## src/rtl/pipe_stage_reg.sv

```systemverilog
// pipe_stage_reg: generic inter-stage pipeline register for the 5-stage MIPS core.
// Carries PC, write-back control, destination register, T_new and an opaque payload.
// Adds stall/hold, flush (bubble insertion), a valid bit, optional T_new countdown
// and a forwarding qualifier decoded from registered state.
// Optional feature macro: PIPE_STAGE_REG_PERF_EN (bubble/stall performance counters).
module pipe_stage_reg #(
  parameter int PAYLOAD_W         = 96,
  parameter int TNEW_W            = 2,
  parameter int TNEW_DEC          = 1,
  parameter int TNEW_DEC_ON_STALL = 0,
  parameter int FLUSH_KEEP_PC     = 0
) (
  input  logic                 clk,
  input  logic                 reset,
  input  logic                 stall_in,
  input  logic                 flush_in,
  input  logic                 valid_in,
  input  logic [31:0]          PC_in,
  input  logic [TNEW_W-1:0]    T_new_in,
  input  logic                 RegWrite_in,
  input  logic [4:0]           A3_in,
  input  logic [PAYLOAD_W-1:0] payload_in,
  output logic                 valid_out,
  output logic [31:0]          PC_out,
  output logic [TNEW_W-1:0]    T_new_out,
  output logic                 RegWrite_out,
  output logic [4:0]           A3_out,
  output logic [PAYLOAD_W-1:0] payload_out,
  output logic                 fwd_ok_out
`ifdef PIPE_STAGE_REG_PERF_EN
  ,
  output logic [31:0]          bubble_cnt_out,
  output logic [31:0]          stall_cnt_out
`endif
);

  logic                 r_valid;
  logic [31:0]          r_pc;
  logic [TNEW_W-1:0]    r_tnew;
  logic                 r_regwrite;
  logic [4:0]           r_a3;
  logic [PAYLOAD_W-1:0] r_payload;

  logic [TNEW_W-1:0]    w_tnew_in_dec;
  logic [TNEW_W-1:0]    w_tnew_out_dec;
  logic [TNEW_W-1:0]    w_tnew_load;
  logic                 w_regwrite_load;
  logic                 w_valid_next;

  // Saturating decrements: T_new never wraps below zero.
  assign w_tnew_in_dec   = (T_new_in == '0) ? '0 : T_new_in - TNEW_W'(1);
  assign w_tnew_out_dec  = (r_tnew == '0) ? '0 : r_tnew - TNEW_W'(1);
  assign w_tnew_load     = (TNEW_DEC != 0) ? w_tnew_in_dec : T_new_in;
  // Writes to $0 and from bubbles must never reach the register file.
  assign w_regwrite_load = RegWrite_in & valid_in & (A3_in != 5'd0);
  // Value valid_out will hold after this edge (used by the perf counters).
  assign w_valid_next    = flush_in ? 1'b0 : (stall_in ? r_valid : valid_in);

  // Stage register: reset > flush > stall > load.
  always_ff @(posedge clk) begin
    if (reset) begin
      r_valid    <= 1'b0;
      r_pc       <= '0;
      r_tnew     <= '0;
      r_regwrite <= 1'b0;
      r_a3       <= '0;
      r_payload  <= '0;
    end else if (flush_in) begin
      r_valid    <= 1'b0;
      r_pc       <= (FLUSH_KEEP_PC != 0) ? PC_in : 32'd0;
      r_tnew     <= '0;
      r_regwrite <= 1'b0;
      r_a3       <= '0;
      r_payload  <= '0;
    end else if (stall_in) begin
      if (TNEW_DEC_ON_STALL != 0) begin
        r_tnew <= w_tnew_out_dec;
      end
    end else begin
      r_valid    <= valid_in;
      r_pc       <= PC_in;
      r_tnew     <= w_tnew_load;
      r_regwrite <= w_regwrite_load;
      r_a3       <= valid_in ? A3_in : 5'd0;
      r_payload  <= payload_in;
    end
  end

  assign valid_out    = r_valid;
  assign PC_out       = r_pc;
  assign T_new_out    = r_tnew;
  assign RegWrite_out = r_regwrite;
  assign A3_out       = r_a3;
  assign payload_out  = r_payload;
  // Forwarding allowed only from a real, writing, non-$0 instruction whose result is ready.
  assign fwd_ok_out   = r_valid & r_regwrite & (r_a3 != 5'd0) & (r_tnew == '0);

`ifdef PIPE_STAGE_REG_PERF_EN
  logic [31:0] r_bubble_cnt;
  logic [31:0] r_stall_cnt;

  // Saturating counters of bubble-holding edges and true stall edges.
  always_ff @(posedge clk) begin
    if (reset) begin
      r_bubble_cnt <= '0;
      r_stall_cnt  <= '0;
    end else begin
      if (!w_valid_next && (r_bubble_cnt != 32'hFFFF_FFFF)) begin
        r_bubble_cnt <= r_bubble_cnt + 32'd1;
      end
      if (stall_in && !flush_in && (r_stall_cnt != 32'hFFFF_FFFF)) begin
        r_stall_cnt <= r_stall_cnt + 32'd1;
      end
    end
  end

  assign bubble_cnt_out = r_bubble_cnt;
  assign stall_cnt_out  = r_stall_cnt;
`endif

endmodule

```

## config.mk

```make
export PLATFORM = ihp-sg13g2
export DESIGN_NAME = pipe_stage_reg
export DESIGN_NICKNAME = d
export VERILOG_FILES = /design/src/rtl/pipe_stage_reg.sv
export SDC_FILE = /design/constraint.sdc
export NUM_CORES = 1
export LEC_CHECK = 0
export ABC_AREA = 1
export CORE_MARGIN = 22
export CORE_UTILIZATION = 40
export CTS_CLUSTER_DIAMETER = 40
export DETAILED_ROUTE_END_ITERATION = 8
export DONT_BUFFER_PORTS = 1
export GPL_ROUTABILITY_DRIVEN = 0
export REMOVE_ABC_BUFFERS = 1
export SETUP_SLACK_MARGIN = 0.02
export SLEW_MARGIN = 20
export SYNTH_ARGS = -nofsm -noshare
export SYNTH_HDL_FRONTEND = slang
export SYNTH_SLANG_ARGS = --single-unit
export TNS_END_PERCENT = 1
```

## constraint.sdc

```tcl
create_clock -name clk -period 0.8 [get_ports clk]
set_input_delay 0.12 -clock clk [delete_from_list [all_inputs] [get_ports clk]]
set_output_delay 0.12 -clock clk [all_outputs]
set_load 0.1 [all_outputs]
```

# After elaboration in Yosys (flattened, before gate mapping)
# Cells that the tools add are included.
totals:
  register_bits: 137
  inputBits: 141
  out_inout_bits: 138
  word_cells: 19
classes:
  add_sub_neg: 1
  muxes: 2
  bitwise: 5
  n_reduce_logical: 5
op_table:
  columns: ["operator", "n"]
  rows:
  - ["nonzero test 5 bit", 2]
  - ["AND 1 bit", 5]
  - ["2-to-1 mux 5 bit", 1]
  - ["logical NOT 2 bit", 2]
  - ["2-to-1 mux 2 bit", 1]
  - ["OR reduction 2 bit", 1]
  - ["subtractor 2 x 1 -> 2 bit (second input constant)", 1]

# Depth between registers and ports, before layout
# Gate-level depths: netlist (run 1).
depth:
  word_depth: 3
  ltp_mapped: 5
  mapped_depth_nobuf: 5

# Least setup slack after synthesis (run 1)
# Ideal clock, no wire load.
synth_timing:
  kind: "reg2out"
  start: "register r_valid (netlist: valid_out)"
  end: "output fwd_ok_out"
  arrival_ns: 1.251
  path_slack_ns: -0.571
  path_stages_with_launch: 3
  path_cell_list: "dfrbpq_1 > nand3_1 > a21oi_1"
synth_via:
  elab_chain_len: 3
synth_rtl:
  columns: ["element", "line", "text"]
  rows:
  - ["start: declaration", "37", "logic r_valid;"]
  - ["start signal: assignment", "80", "r_valid <= valid_in;"]
  - ["AND 1 bit (3 in a row)", "96", "assign fwd_ok_out = r_valid & r_regwrite & (r_a3 != 5'd0) & (r_tnew == '0);"]
  - ["end: declaration", "29", "output logic fwd_ok_out"]
# No other way between the ends.

# Final worst setup path (run 1)
layout_timing:
  start: "register r_tnew[1] (netlist: T_new_out[1])"
  end: "output fwd_ok_out"
layout_via:
  elab_chain_len: 2
layout_rtl:
  columns: ["element", "line", "text"]
  rows:
  - ["start: declaration", "39", "logic [TNEW_W-1:0] r_tnew;"]
  - ["start signal: assignment", "77", "r_tnew <= w_tnew_out_dec;"]
  - ["start signal: assignment", "82", "r_tnew <= w_tnew_load;"]
  - ["logical NOT 2 bit", "96", null]
  - ["AND 1 bit", "96", null]
# No other way between the ends.

==> summary.md, run 1 <==
| Metric | Value |
|---|---|
| Startpoint Class | register |
| First-pass detailed-route iteration total | 5 |
| Commonest non-fill, non-tap cell in the layout | buf_8 |
| Slew Limit Fails | 0 |
| Number of global-route vias before repair | ~6.5k |
| Placed Area | approximately 0.013 mm^2 |
| DRC viols | 0 |
| Global-route wire length before repair | between 50000 and 60000 um |
| Area growth syn-to-layout | 89.72% |
| Status | finished, violations left |
| Core Util, Final | 78.14% |
| Hold slack final | between 0.04 and 0.05 ns |
| Top Ports | 279 |
| Finished Layout Cells | 1125 |
| CTS tree | done |
| Chip height | around 210 um |
| Fmax | about 940 MHz |
| Worst Tran Pin Value | between 0.15 and 0.2 ns |
| Arrival @ worst endpoint | between 0.9 and 1 ns |
| Worst clock skew | 0 ns |
| Sum of routed wire segments on Metal2 | ~21000 um |
| CTS root buf | buf_8 |
| CP Capture Type | primary output |
| Rel. slew slack | a little over 90% |
| Failing checks | fanout limit, setup timing |
| Metal4 Wirelength | 2299 um |
| CTS H-tree lvls | 5 |
| Rows | between 40 and 50 |
| Synth cell types | 18 |
| Port bufs | 0 |
| Unrepaired setup endpoints after global routing | yes |
| Fin worst setup slack | -0.2599 ns |
| Seq cells post-synth | approximately 140 |
| WHS Path Cells | 4 |
| Worst skew pair latency | 0.37 ns |
| Total Power | 21.40 mW |
| Worst Path Buf+Inv | 1 |
| Leak pwr | ~660 nW |
| Largest net degree at the start of global routing | 17 |
| Final nets | approximately 1.3k |
| CP peak stage delay | 0.19 ns |
| Share of layout cells above drive strength 1 | approximately 34% |
| CP max-delay cell | dfrbpq_2 |
| Sw Ratio | between 20% and 30% |
| CTS clk-pin slew, worst paths | roughly 0.030 ns |
| Die area | ~0.043 mm^2 |
| Clock power frac | about two fifths |
| Routed Antenna Nets | 0 |
| Routed length on Metal3 | 14880 um |
| Core area | ~0.026 mm^2 |
| Dpl cells | roughly 900 |
| GR Overflow Total | 0 |
| Reg power frac | between 40% and 50% |
| Final period util | 132.5% |
| Tot GR Track Use | a little under an eighth |
| Max Buffers Root-to-Sink | 3 |
| Filler cells | approximately 810 |
| Max-fanout violation count | 1 |
| YS warnings | 1 |
| Commonest non-fill, non-tap cells in the layout | buf_8, inv_1, dlygate4sd3_1 |
| Critical Path RT | just under 0.7 ns |
| Power per cell area | 1060 mW/mm^2 |
| Ant. Diodes | 0 |
| Post-DR wirelength/cell | ~34 um |
| VDD IR-drop max | 28520 uV |
| Post-route design area | just over 0.02 mm^2 |
| Worst reg2reg path depth | 2 |
| Avg Cell Area, Syn | ~18 um^2 |
| CP top delay family | flip-flops |
| Hold Path Class | in -> reg |
| Die width | between 200 and 250 um |
| Setup violators final | 56 |
| Total net switching power | roughly 4.5 mW |
| CTS Sinks | roughly 140 |
| Hold Vio Cnt, Final | 0 |
| Cts bufs inserted | 49 |
| Worst-path maximum fanout | 2 |
| Vias | 6431 |
| Critical path class | reg -> out |
| Post-Syn Area | 0.01064 mm^2 |
| Critical Path Stages | 4 |
| Tap cell count | 0 |
| Final WL | 38570 um |
| Seq/Total Area, Yosys | 63.08% |
| Detailed Route Iter0 Violations | just over 500 |
| Initial antenna violation count | 0 |
| Fin crit period | about 1.1 ns |
| Internal Power | 16.91 mW |
| Initial Util | between 40% and 50% |
| Hpwl dp | around 22000 um |
| Logic gate share of total power | roughly 14% |
| Routed vias/inst | roughly 5.7 |
| CP Cell Sequence | nor2_2, nand3_1, a21oi_2, buf_8 |
| Mapped Cells | roughly 600 |
| Max-Cap Viols | 0 |
==> worst paths after layout <==
kind	startpoint	end	slack [ns]
max	T_new_out[1]	fwd_ok_out	-0.26
min	reset	PC_out[13]	0.04
max reg2reg	PC_out[17]	PC_out[17]	0.20
min reg2reg	valid_out	valid_out	0.33
==> worst min-delay path: cells and delay by family <==
kind                   cells  cell delay [ns]
buffers and inverters      1             0.09
AND/OR/NAND/NOR            1             0.02
AO/OA/AOI/OAI              2             0.13
==> cells by family (layout without fill, tap and decap cells) <==
family	count (synthesis)	after routing	share of synthesized area [%]
AND/OR/NAND/NOR	22	22	1.620
other	1	137	0.06821
buffers and inverters	176	563	12.45
AO/OA/AOI/OAI	266	266	22.78
flip-flops	137	137	63.08
==> timing repair <==
item,in CTS,in global routing
cloned,0,0
gates resized for setup,416,34
hold buffers,139,2
endpoints found under the setup margin,138,273
pin swaps,1,2
setup buffers,2,2
endpoints found under the hold margin,137,2
==> per-layer routing <==
metal   vias to the layer above  part of all wire [%]  track usage, %
Metal1                     2970                     -               -
Metal2                     3116                    55           30.74
Metal3                      341                    39           15.37
Metal4                        4                   6.0          0.9473
Metal5                        -                0.0078               0
==> sequential cells by signal, indices dropped and copies added, names as in the netlist <==
register,count
PC_out,32
valid_out,1
RegWrite_out,1
payload_out,96
A3_out,5
T_new_out,2
==> cells in the mapped netlist (all sizes together) <==
master / count / area share, %
dfrbpq: 137 / 63
inv: 133 / 6.9
a21oi: 132 / 11
o21ai: 128 / 11
buf: 43 / 5.6
nor2: 11 / 0.78
a22oi: 6 / 0.61
nand2: 6 / 0.41
nand3: 2 / 0.17
nor2b: 2 / 0.17
nor3: 1 / 0.085
tiehi: 1 / 0.068
==> stage by stage <==
step | TNS [ns] | worst slack, ns
final | -0.8529 | -0.2599
after global routing | -6.231 | -0.3236
after CTS | -18.36 | -0.2334
after detailed placement | 0 | 0.01103
after global placement | 0 | 0.04109
after floorplan | -135.51 | -1.115
==> power by group through the flow <==
stage               Clock [mW]  Combinational (mW)  Sequential (mW)
floorplan                    0               0.405             10.7
global placement             0                1.78             9.76
detailed placement           0                1.81             9.77
CTS                       8.55                2.67             9.87
global route              9.05                3.00             9.91
finish                    8.62                2.89             9.90
==> final cells by class <==
cell class              instances  area (um^2)  share of cell area, %
clock buffers                  49         1504                  7.452
clock inverters                 9        48.99                 0.2427
multi-input cells             288         2613                  12.94
repair buffers                372         7334                  36.33
tie cells                     137        994.3                  4.926
inverters                     133        731.2                  3.622
flip-flops and latches        137         6960                  34.48
Note: power is estimated with default switching activity, not from simulation.
==> run 2, diff against run 1 <==
--- a/config.mk
+++ b/config.mk
@@ -5,7 +5,7 @@
 export SDC_FILE = /design/constraint.sdc
 export NUM_CORES = 1
 export LEC_CHECK = 0
-export ABC_AREA = 1
+export CORE_ASPECT_RATIO = 1.4
 export CORE_MARGIN = 22
 export CORE_UTILIZATION = 40
 export CTS_CLUSTER_DIAMETER = 40
==> summary.md, run 2 <==
| Metric | Value |
|---|---|
| Global-route wire length before repair | 50300 um (-5.0%) |
| Largest family of logic cells by synthesized area | simple AND/OR/NAND/NOR gates |
| VDD IR-drop max | 20320 uV (-29%) |
| Rows | 52 (+24%) |
| Synth area leaders | dfrbpq_1, nand2b_1, nand2_1 |
| CP Capture Type | primary output |
| Final period util | 146.1% (+14 points) |
| Max-Cap Viols | 0 (unchanged) |
| Hold slack final | -0.05662 ns (-0.09836 ns) |
| Total Power | 20.58 mW (-3.8%) |
| Final nets | 1219 (-3.2%) |
| Core area | 0.02783 mm^2 (+7.7%) |
| Xor/xnor share of the synthesized area | 0% (unchanged) |
| Mux share of post-synthesis cell area | 0% (unchanged) |
| Die width | 185.8 um (-10%) |
| CTS clk-pin slew, worst paths | 0.03 ns (about the same) |
| CTS Sinks | 137 (unchanged) |
| Routed vias/inst | 5.680 (-0.63%) |
| Dominant cell type by area after synthesis | dfrbpq_1 |
| Hold Vio Cnt, Final | 76 (+76) |
| Worst Tran Pin Value | 0.4215 ns (+0.2465 ns) |
| Critical Path RT | 0.68 ns (about the same) |
| Mapped Cells | 598 (-0.66%) |
| CTS H-tree lvls | 5 (unchanged) |
| Seq cells post-synth | 137 (unchanged) |
| YS warnings | 1 (unchanged) |
| Yosys top cell area share | 59.63% (-3.4 points) |
| Max Buffers Root-to-Sink | 3 (unchanged) |
| Top Ports | 279 (unchanged) |
| Share of layout cells above drive strength 1 | 36.31% (+2.8 points) |
| Die area | 0.04504 mm^2 (+5.0%) |
| Cts bufs inserted | 49 (unchanged) |
| Hpwl dp | 20070 um (-8.4%) |
| Hold Path Class | in -> reg |
| Tap cell count | 0 (unchanged) |
| Max-fanout violation count | 1 (unchanged) |
| Commonest non-fill, non-tap cells in the layout | buf_8, dlygate4sd3_1, tiehi |
| Seq/Total Area, Yosys | 59.63% (-3.4 points) |
| WHS Path Cells | 2 (-2) |
| Status | finished, violations left |
| Failing checks | hold timing, fanout limit, setup timing |
| Avg Cell Area, Syn | 18.82 um^2 (+6.5%) |
| Tot GR Track Use | 10.34% (-0.95 points) |
| Top-count cell post-synth | dfrbpq_1 |
| Number of global-route vias before repair | 5910 (-9.1%) |
| Routed Antenna Nets | 0 (unchanged) |
| Startpoint Class | register |
| Setup violators final | 67 (+20%) |
| Post-DR wirelength/cell | 34.69 um (+1.2%) |
| Arrival @ worst endpoint | 1.05 ns (+0.11 ns) |
| Chip height | 242.5 um (+17%) |
| First-pass detailed-route iteration total | 4 (-1) |
| Initial antenna violation count | 0 (unchanged) |
| CTS root buf | buf_8 |
| Fmax | 855.6 MHz (-9.3%) |
| Largest net degree at the start of global routing | 146 (+129) |
| DRC viols | 0 (unchanged) |
| Rel. slew slack | 83.19% (-9.8 points) |
| GR Overflow Total | 0 (unchanged) |
| Leak pwr | 782.2 nW (+18%) |
| Post-synthesis compound-gate area fraction | 13.09% (-9.7 points) |
| CTS tree | done |
| Filler cells | 1044 (+28%) |
| Worst-path maximum fanout | 3 (+1) |
| Post-Syn Area | 0.01125 mm^2 (+5.8%) |
| Commonest non-fill, non-tap cell in the layout | buf_8 |
| Area growth syn-to-layout | 75.30% |
| Fin worst setup slack | -0.3688 ns (-0.1089 ns) |
| Worst reg2reg path depth | 3 (+1) |
| Port bufs | 0 (unchanged) |
| Synth cell types | 19 (+1) |
| Ant. Diodes | 0 (unchanged) |
| Worst skew pair latency | 0.36 ns (about the same) |
| Primary FF master, synth | dfrbpq_1 |
| Vias | 6163 (-4.2%) |
| Most frequent cells after synthesis | dfrbpq_1, nand2b_1, nand2_1 |
| Worst clock skew | 0 ns (unchanged) |
| Post-synthesis simple-gate area fraction | 20.12% (+18 points) |
| Fin crit period | 1.169 ns (+0.1089 ns) |
| Initial Util | 40.44% (-0.75 points) |
| Detailed Route Iter0 Violations | 510 (-1.2%) |
| Slew Limit Fails | 0 (unchanged) |
| Critical path class | reg -> out |
| Unrepaired setup endpoints after global routing | yes |
| Largest register FFs | 96 (unchanged) |
| Final WL | 37640 um (-2.4%) |
| Power per cell area | 1043 mW/mm^2 (-1.6%) |
run 2: cell count changes after synthesis, moves of 20 or more:
| cell | before | now |
|---|---|---|
| a21oi_2 | 0 | 40 |
| buf_4 | 3 | 23 |
| nand2_1 | 6 | 128 |
| nand2b_1 | 0 | 129 |
| o21ai_1 | 128 | 1 |
| inv_1 | 131 | 2 |
| a21oi_1 | 132 | 89 |
run 2: stage by stage:
step | util, % | instances | area, um^2 | setup TNS, ns | setup WS, ns
CTS | 69.49 | 1060 | 19340 | -21.33 | -0.3392
global placement | 46.60 | 854 | 12970 | -0.004754 | -0.004754
global route | 70.89 | 1085 | 19730 | -19.81 | -0.4569
detailed placement | 46.60 | 854 | 12970 | -0.01566 | -0.01566
finish | 70.89 | 1085 | 19730 | -8.769 | -0.3688
floorplan | - | 689 | 11450 | -154.36 | -1.279
run 2: path summary, 6_finish.rpt:
kind         slack [ns]       startpoint              end
max reg2reg        0.13        A3_out[3]        A3_out[3]
max               -0.37        A3_out[2]       fwd_ok_out
min               -0.06         stall_in  payload_out[55]
min reg2reg        0.31  payload_out[49]  payload_out[49]
run 2: layout make-up:
cell class | instances | area [um^2] | area share, %
Clock buffer | 49 | 1504 | 7.624
Clock inverter | 9 | 48.99 | 0.2483
Inverter | 2 | 10.89 | 0.05518
Multi-Input combinational cell | 413 | 3763 | 19.07
Sequential cell | 137 | 6956 | 35.26
Tie cell | 137 | 994.3 | 5.040
Timing Repair Buffer | 338 | 6452 | 32.70
run 2: logic make-up after synthesis:
family,after synthesis
buffers and inverters,47
AOI/OAI and AO/OA,137
and+or+nand+nor,276
DFF,137
other,1
run 2: layer usage:
metal | vias to the layer above | part of all wire (%) | track usage, % | routed length [um]
Metal2 | 2974 | 57 | 30.01 | 21460
Metal4 | 0 | 7.2 | 0.8538 | 2728
Metal5 | - | 0 | 0 | 0
Metal3 | 304 | 36 | 12.65 | 13450
Metal1 | 2885 | - | - | -
run 2: timing repair:
action,CTS,global route
setup buffers,1,5
endpoints found under the setup margin,138,219
endpoints found under the hold margin,136,0
pin swaps,2,1
hold buffers,147,0
gates resized for setup,413,35
run 2: critical path, stage by stage (launching register included):
cell and delay (ns):
dfrbpq_2 0.20, nor4_2 0.04, nor2b_2 0.09, nor4_2 0.19
buf_8 0.17
run 2: where the power goes:
part / switching (mW) / internal, mW
logic: 1.26 / 1.04
clock network: 2.59 / 5.95
registers: 0.128 / 9.61
total: 3.98 / 16.6
==> run 3, diff against run 2 <==
--- a/config.mk
+++ b/config.mk
@@ -5,7 +5,6 @@
 export SDC_FILE = /design/constraint.sdc
 export NUM_CORES = 1
 export LEC_CHECK = 0
-export CORE_ASPECT_RATIO = 1.4
 export CORE_MARGIN = 22
 export CORE_UTILIZATION = 40
 export CTS_CLUSTER_DIAMETER = 40
==> summary.md, run 3 (same netlist as run 2, synthesis figures left out) <==
| Metric | Value |
|---|---|
| Status | finished, violations left |
| Failing checks | hold timing, fanout limit, setup timing |
| Max-Cap Viols | 0 (unchanged) |
| Max Buffers Root-to-Sink | 3 (unchanged) |
| Dpl cells | 856 (+0.23%) |
| Initial Util | 40.39% (-0.042 points) |
| Worst slack, placed | -0.0006919 ns (+0.01497 ns) |
| Power per cell area | 1027 mW/mm^2 (-1.6%) |
| Worst-path maximum fanout | 2 (-1) |
| Setup violators final | 38 (-43%) |
| Fin worst setup slack | -0.3520 ns (+0.01679 ns) |
| Area growth syn-to-layout | 78.95% |
| Final nets | 1221 (+0.16%) |
| Core area | 0.02786 mm^2 (+0.10%) |
| Largest net degree at the start of global routing | 205 (+40%) |
| Fmax | 868.0 MHz (+1.5%) |
| Worst skew pair latency | 0.36 ns (about the same) |
| Largest register FFs | 96 (unchanged) |
| Hold slack final | -0.09200 ns (-0.03537 ns) |
| Startpoint Class | register |
| Post-DR wirelength/cell | 35.08 um (+1.1%) |
| Chip height | 211.7 um (-13%) |
| Commonest non-fill, non-tap cell in the layout | dlygate4sd3_1 |
| VDD IR-drop max | 9804 uV (-52%) |
| Detailed Route Iter0 Violations | 455 (-11%) |
| Commonest non-fill, non-tap cells in the layout | dlygate4sd3_1, buf_8, tiehi |
| Arrival @ worst endpoint | 1.03 ns (-0.02 ns) |
| Final period util | 144.0% (-2.1 points) |
| Die width | 211.7 um (+14%) |
| Post-route design area | 0.02014 mm^2 (+2.1%) |
| Leak pwr | 772.3 nW (-1.3%) |
| Die area | 0.04483 mm^2 (-0.46%) |
| Worst Tran Pin Value | 0.2011 ns (-0.2204 ns) |
| Initial antenna violation count | 0 (unchanged) |
| Tap cell count | 0 (unchanged) |
| Routed vias/inst | 5.638 (-0.75%) |
| Number of global-route vias before repair | 6201 (+4.9%) |
| CTS Sinks | 137 (unchanged) |
| CTS H-tree lvls | 5 (unchanged) |
| Metal4 Wirelength | 2298 um (-16%) |
| Top Ports | 279 (unchanged) |
| Port bufs | 0 (unchanged) |
| CTS clk-pin slew, worst paths | 0.03 ns (about the same) |
| CP Capture Type | primary output |
| Slew Limit Fails | 0 (unchanged) |
| Critical Path RT | 0.68 ns (about the same) |
| GR Overflow Total | 0 (unchanged) |
| Fin crit period | 1.152 ns (-0.01679 ns) |
| Global-route wire length before repair | 51100 um (+1.6%) |
| DRC viols | 0 (unchanged) |
| Rel. slew slack | 91.98% (+8.8 points) |
| Rows | 44 (-15%) |
| CTS root buf | buf_8 |
| Finished Layout Cells | 1087 (+0.18%) |
| Worst clock skew | 0 ns (unchanged) |
| Filler cells | 1021 (-2.2%) |
| Tot GR Track Use | 10.38% (+0.038 points) |
| Vias | 6128 (-0.57%) |
| First-pass detailed-route iteration total | 4 (unchanged) |
| CTS tree | done |
| Ant. Diodes | 0 (unchanged) |
| Sum of routed wire segments on Metal2 | 20930 um (-2.5%) |
| Routed length on Metal3 | 14910 um (+11%) |
| Share of layout cells above drive strength 1 | 36.52% (+0.21 points) |
| Critical path class | reg -> out |
| Hpwl dp | 19980 um (-0.43%) |
| Hold Vio Cnt, Final | 61 (-20%) |
| Hold Path Class | in -> reg |
| Max layer used | Metal4 |
| Setup_tns | -0.8812 ns (+7.888 ns) |
| Routed Antenna Nets | 0 (unchanged) |
| Max-fanout violation count | 1 (unchanged) |
| Placed Area | 0.01308 mm^2 (+0.88%) |
| Cts bufs inserted | 49 (unchanged) |
| Final WL | 38140 um (+1.3%) |
| Unrepaired setup endpoints after global routing | yes |
[run 3: cell types whose count changed in the layout (fill, tap and decap cells not counted), sizes merged]
| cell | before | now |
|---|---|---|
| buf | 241 | 228 |
| dlygate4sd2 | 2 | 4 |
| dlygate4sd3 | 144 | 157 |
[run 3: worst paths after layout]
path | from | cells past startpoint | endpoint | slack [ns]
setup / recovery | A3_out[3] | 4 | fwd_ok_out | -0.35
hold reg to reg | payload_out[38] | 2 | payload_out[38] | 0.31
hold / removal | stall_in | 2 | payload_out[6] | -0.09
setup reg to reg | A3_out[3] | 4 | A3_out[3] | 0.09
[run 3: per-stage QoR]
step	hold WS, ns	util, %	total power, mW
global placement	0.2327	46.96	11.00
detailed placement	0.2358	46.96	11.02
floorplan	0.2186	-	10.76
finish	-0.09200	72.28	20.67
global route	0.0006782	72.28	21.16
CTS	-0.01784	70.58	20.41
[run 3: where the power goes]
group,total [mW],switching (mW),internal [mW]
logic,2.36,1.25,1.11
registers,9.74,0.133,9.61
clock network,8.57,2.62,5.96
total,20.7,4.00,16.7
[run 3: per-layer routing]
| metal | up-vias | global-route usage [%] |
|---|---|---|
| Metal5 | - | 0 |
| Metal4 | 0 | 0.8768 |
| Metal3 | 240 | 14.09 |
| Metal2 | 2999 | 28.32 |
| Metal1 | 2889 | - |
[run 3: repair_timing]
action                                 CTS  global route
setup buffers                            1             1
setup endpoints to repair              138           186
hold buffers                           160             2
resized for setup                      408            48
endpoints found under the hold margin  137             6
pin swaps                                2             1
[run 3: layout make-up]
cell class / instances / area [um^2] / area share, %
clock buffer: 49 / 1504 / 7.468
timing repair buffer: 340 / 6840 / 33.96
sequential: 137 / 6956 / 34.54
inverter: 2 / 10.89 / 0.05405
tie: 137 / 994.3 / 4.937
multi-input combinational: 413 / 3785 / 18.79
clock inverter: 9 / 48.99 / 0.2432
[run 3: worst max-delay path, stage by stage, from the launching register on]
cell and delay (ns):
dfrbpq_2 0.20, nor4_2 0.15, nor2b_2 0.15, nor4_2 0.06, buf_8 0.11
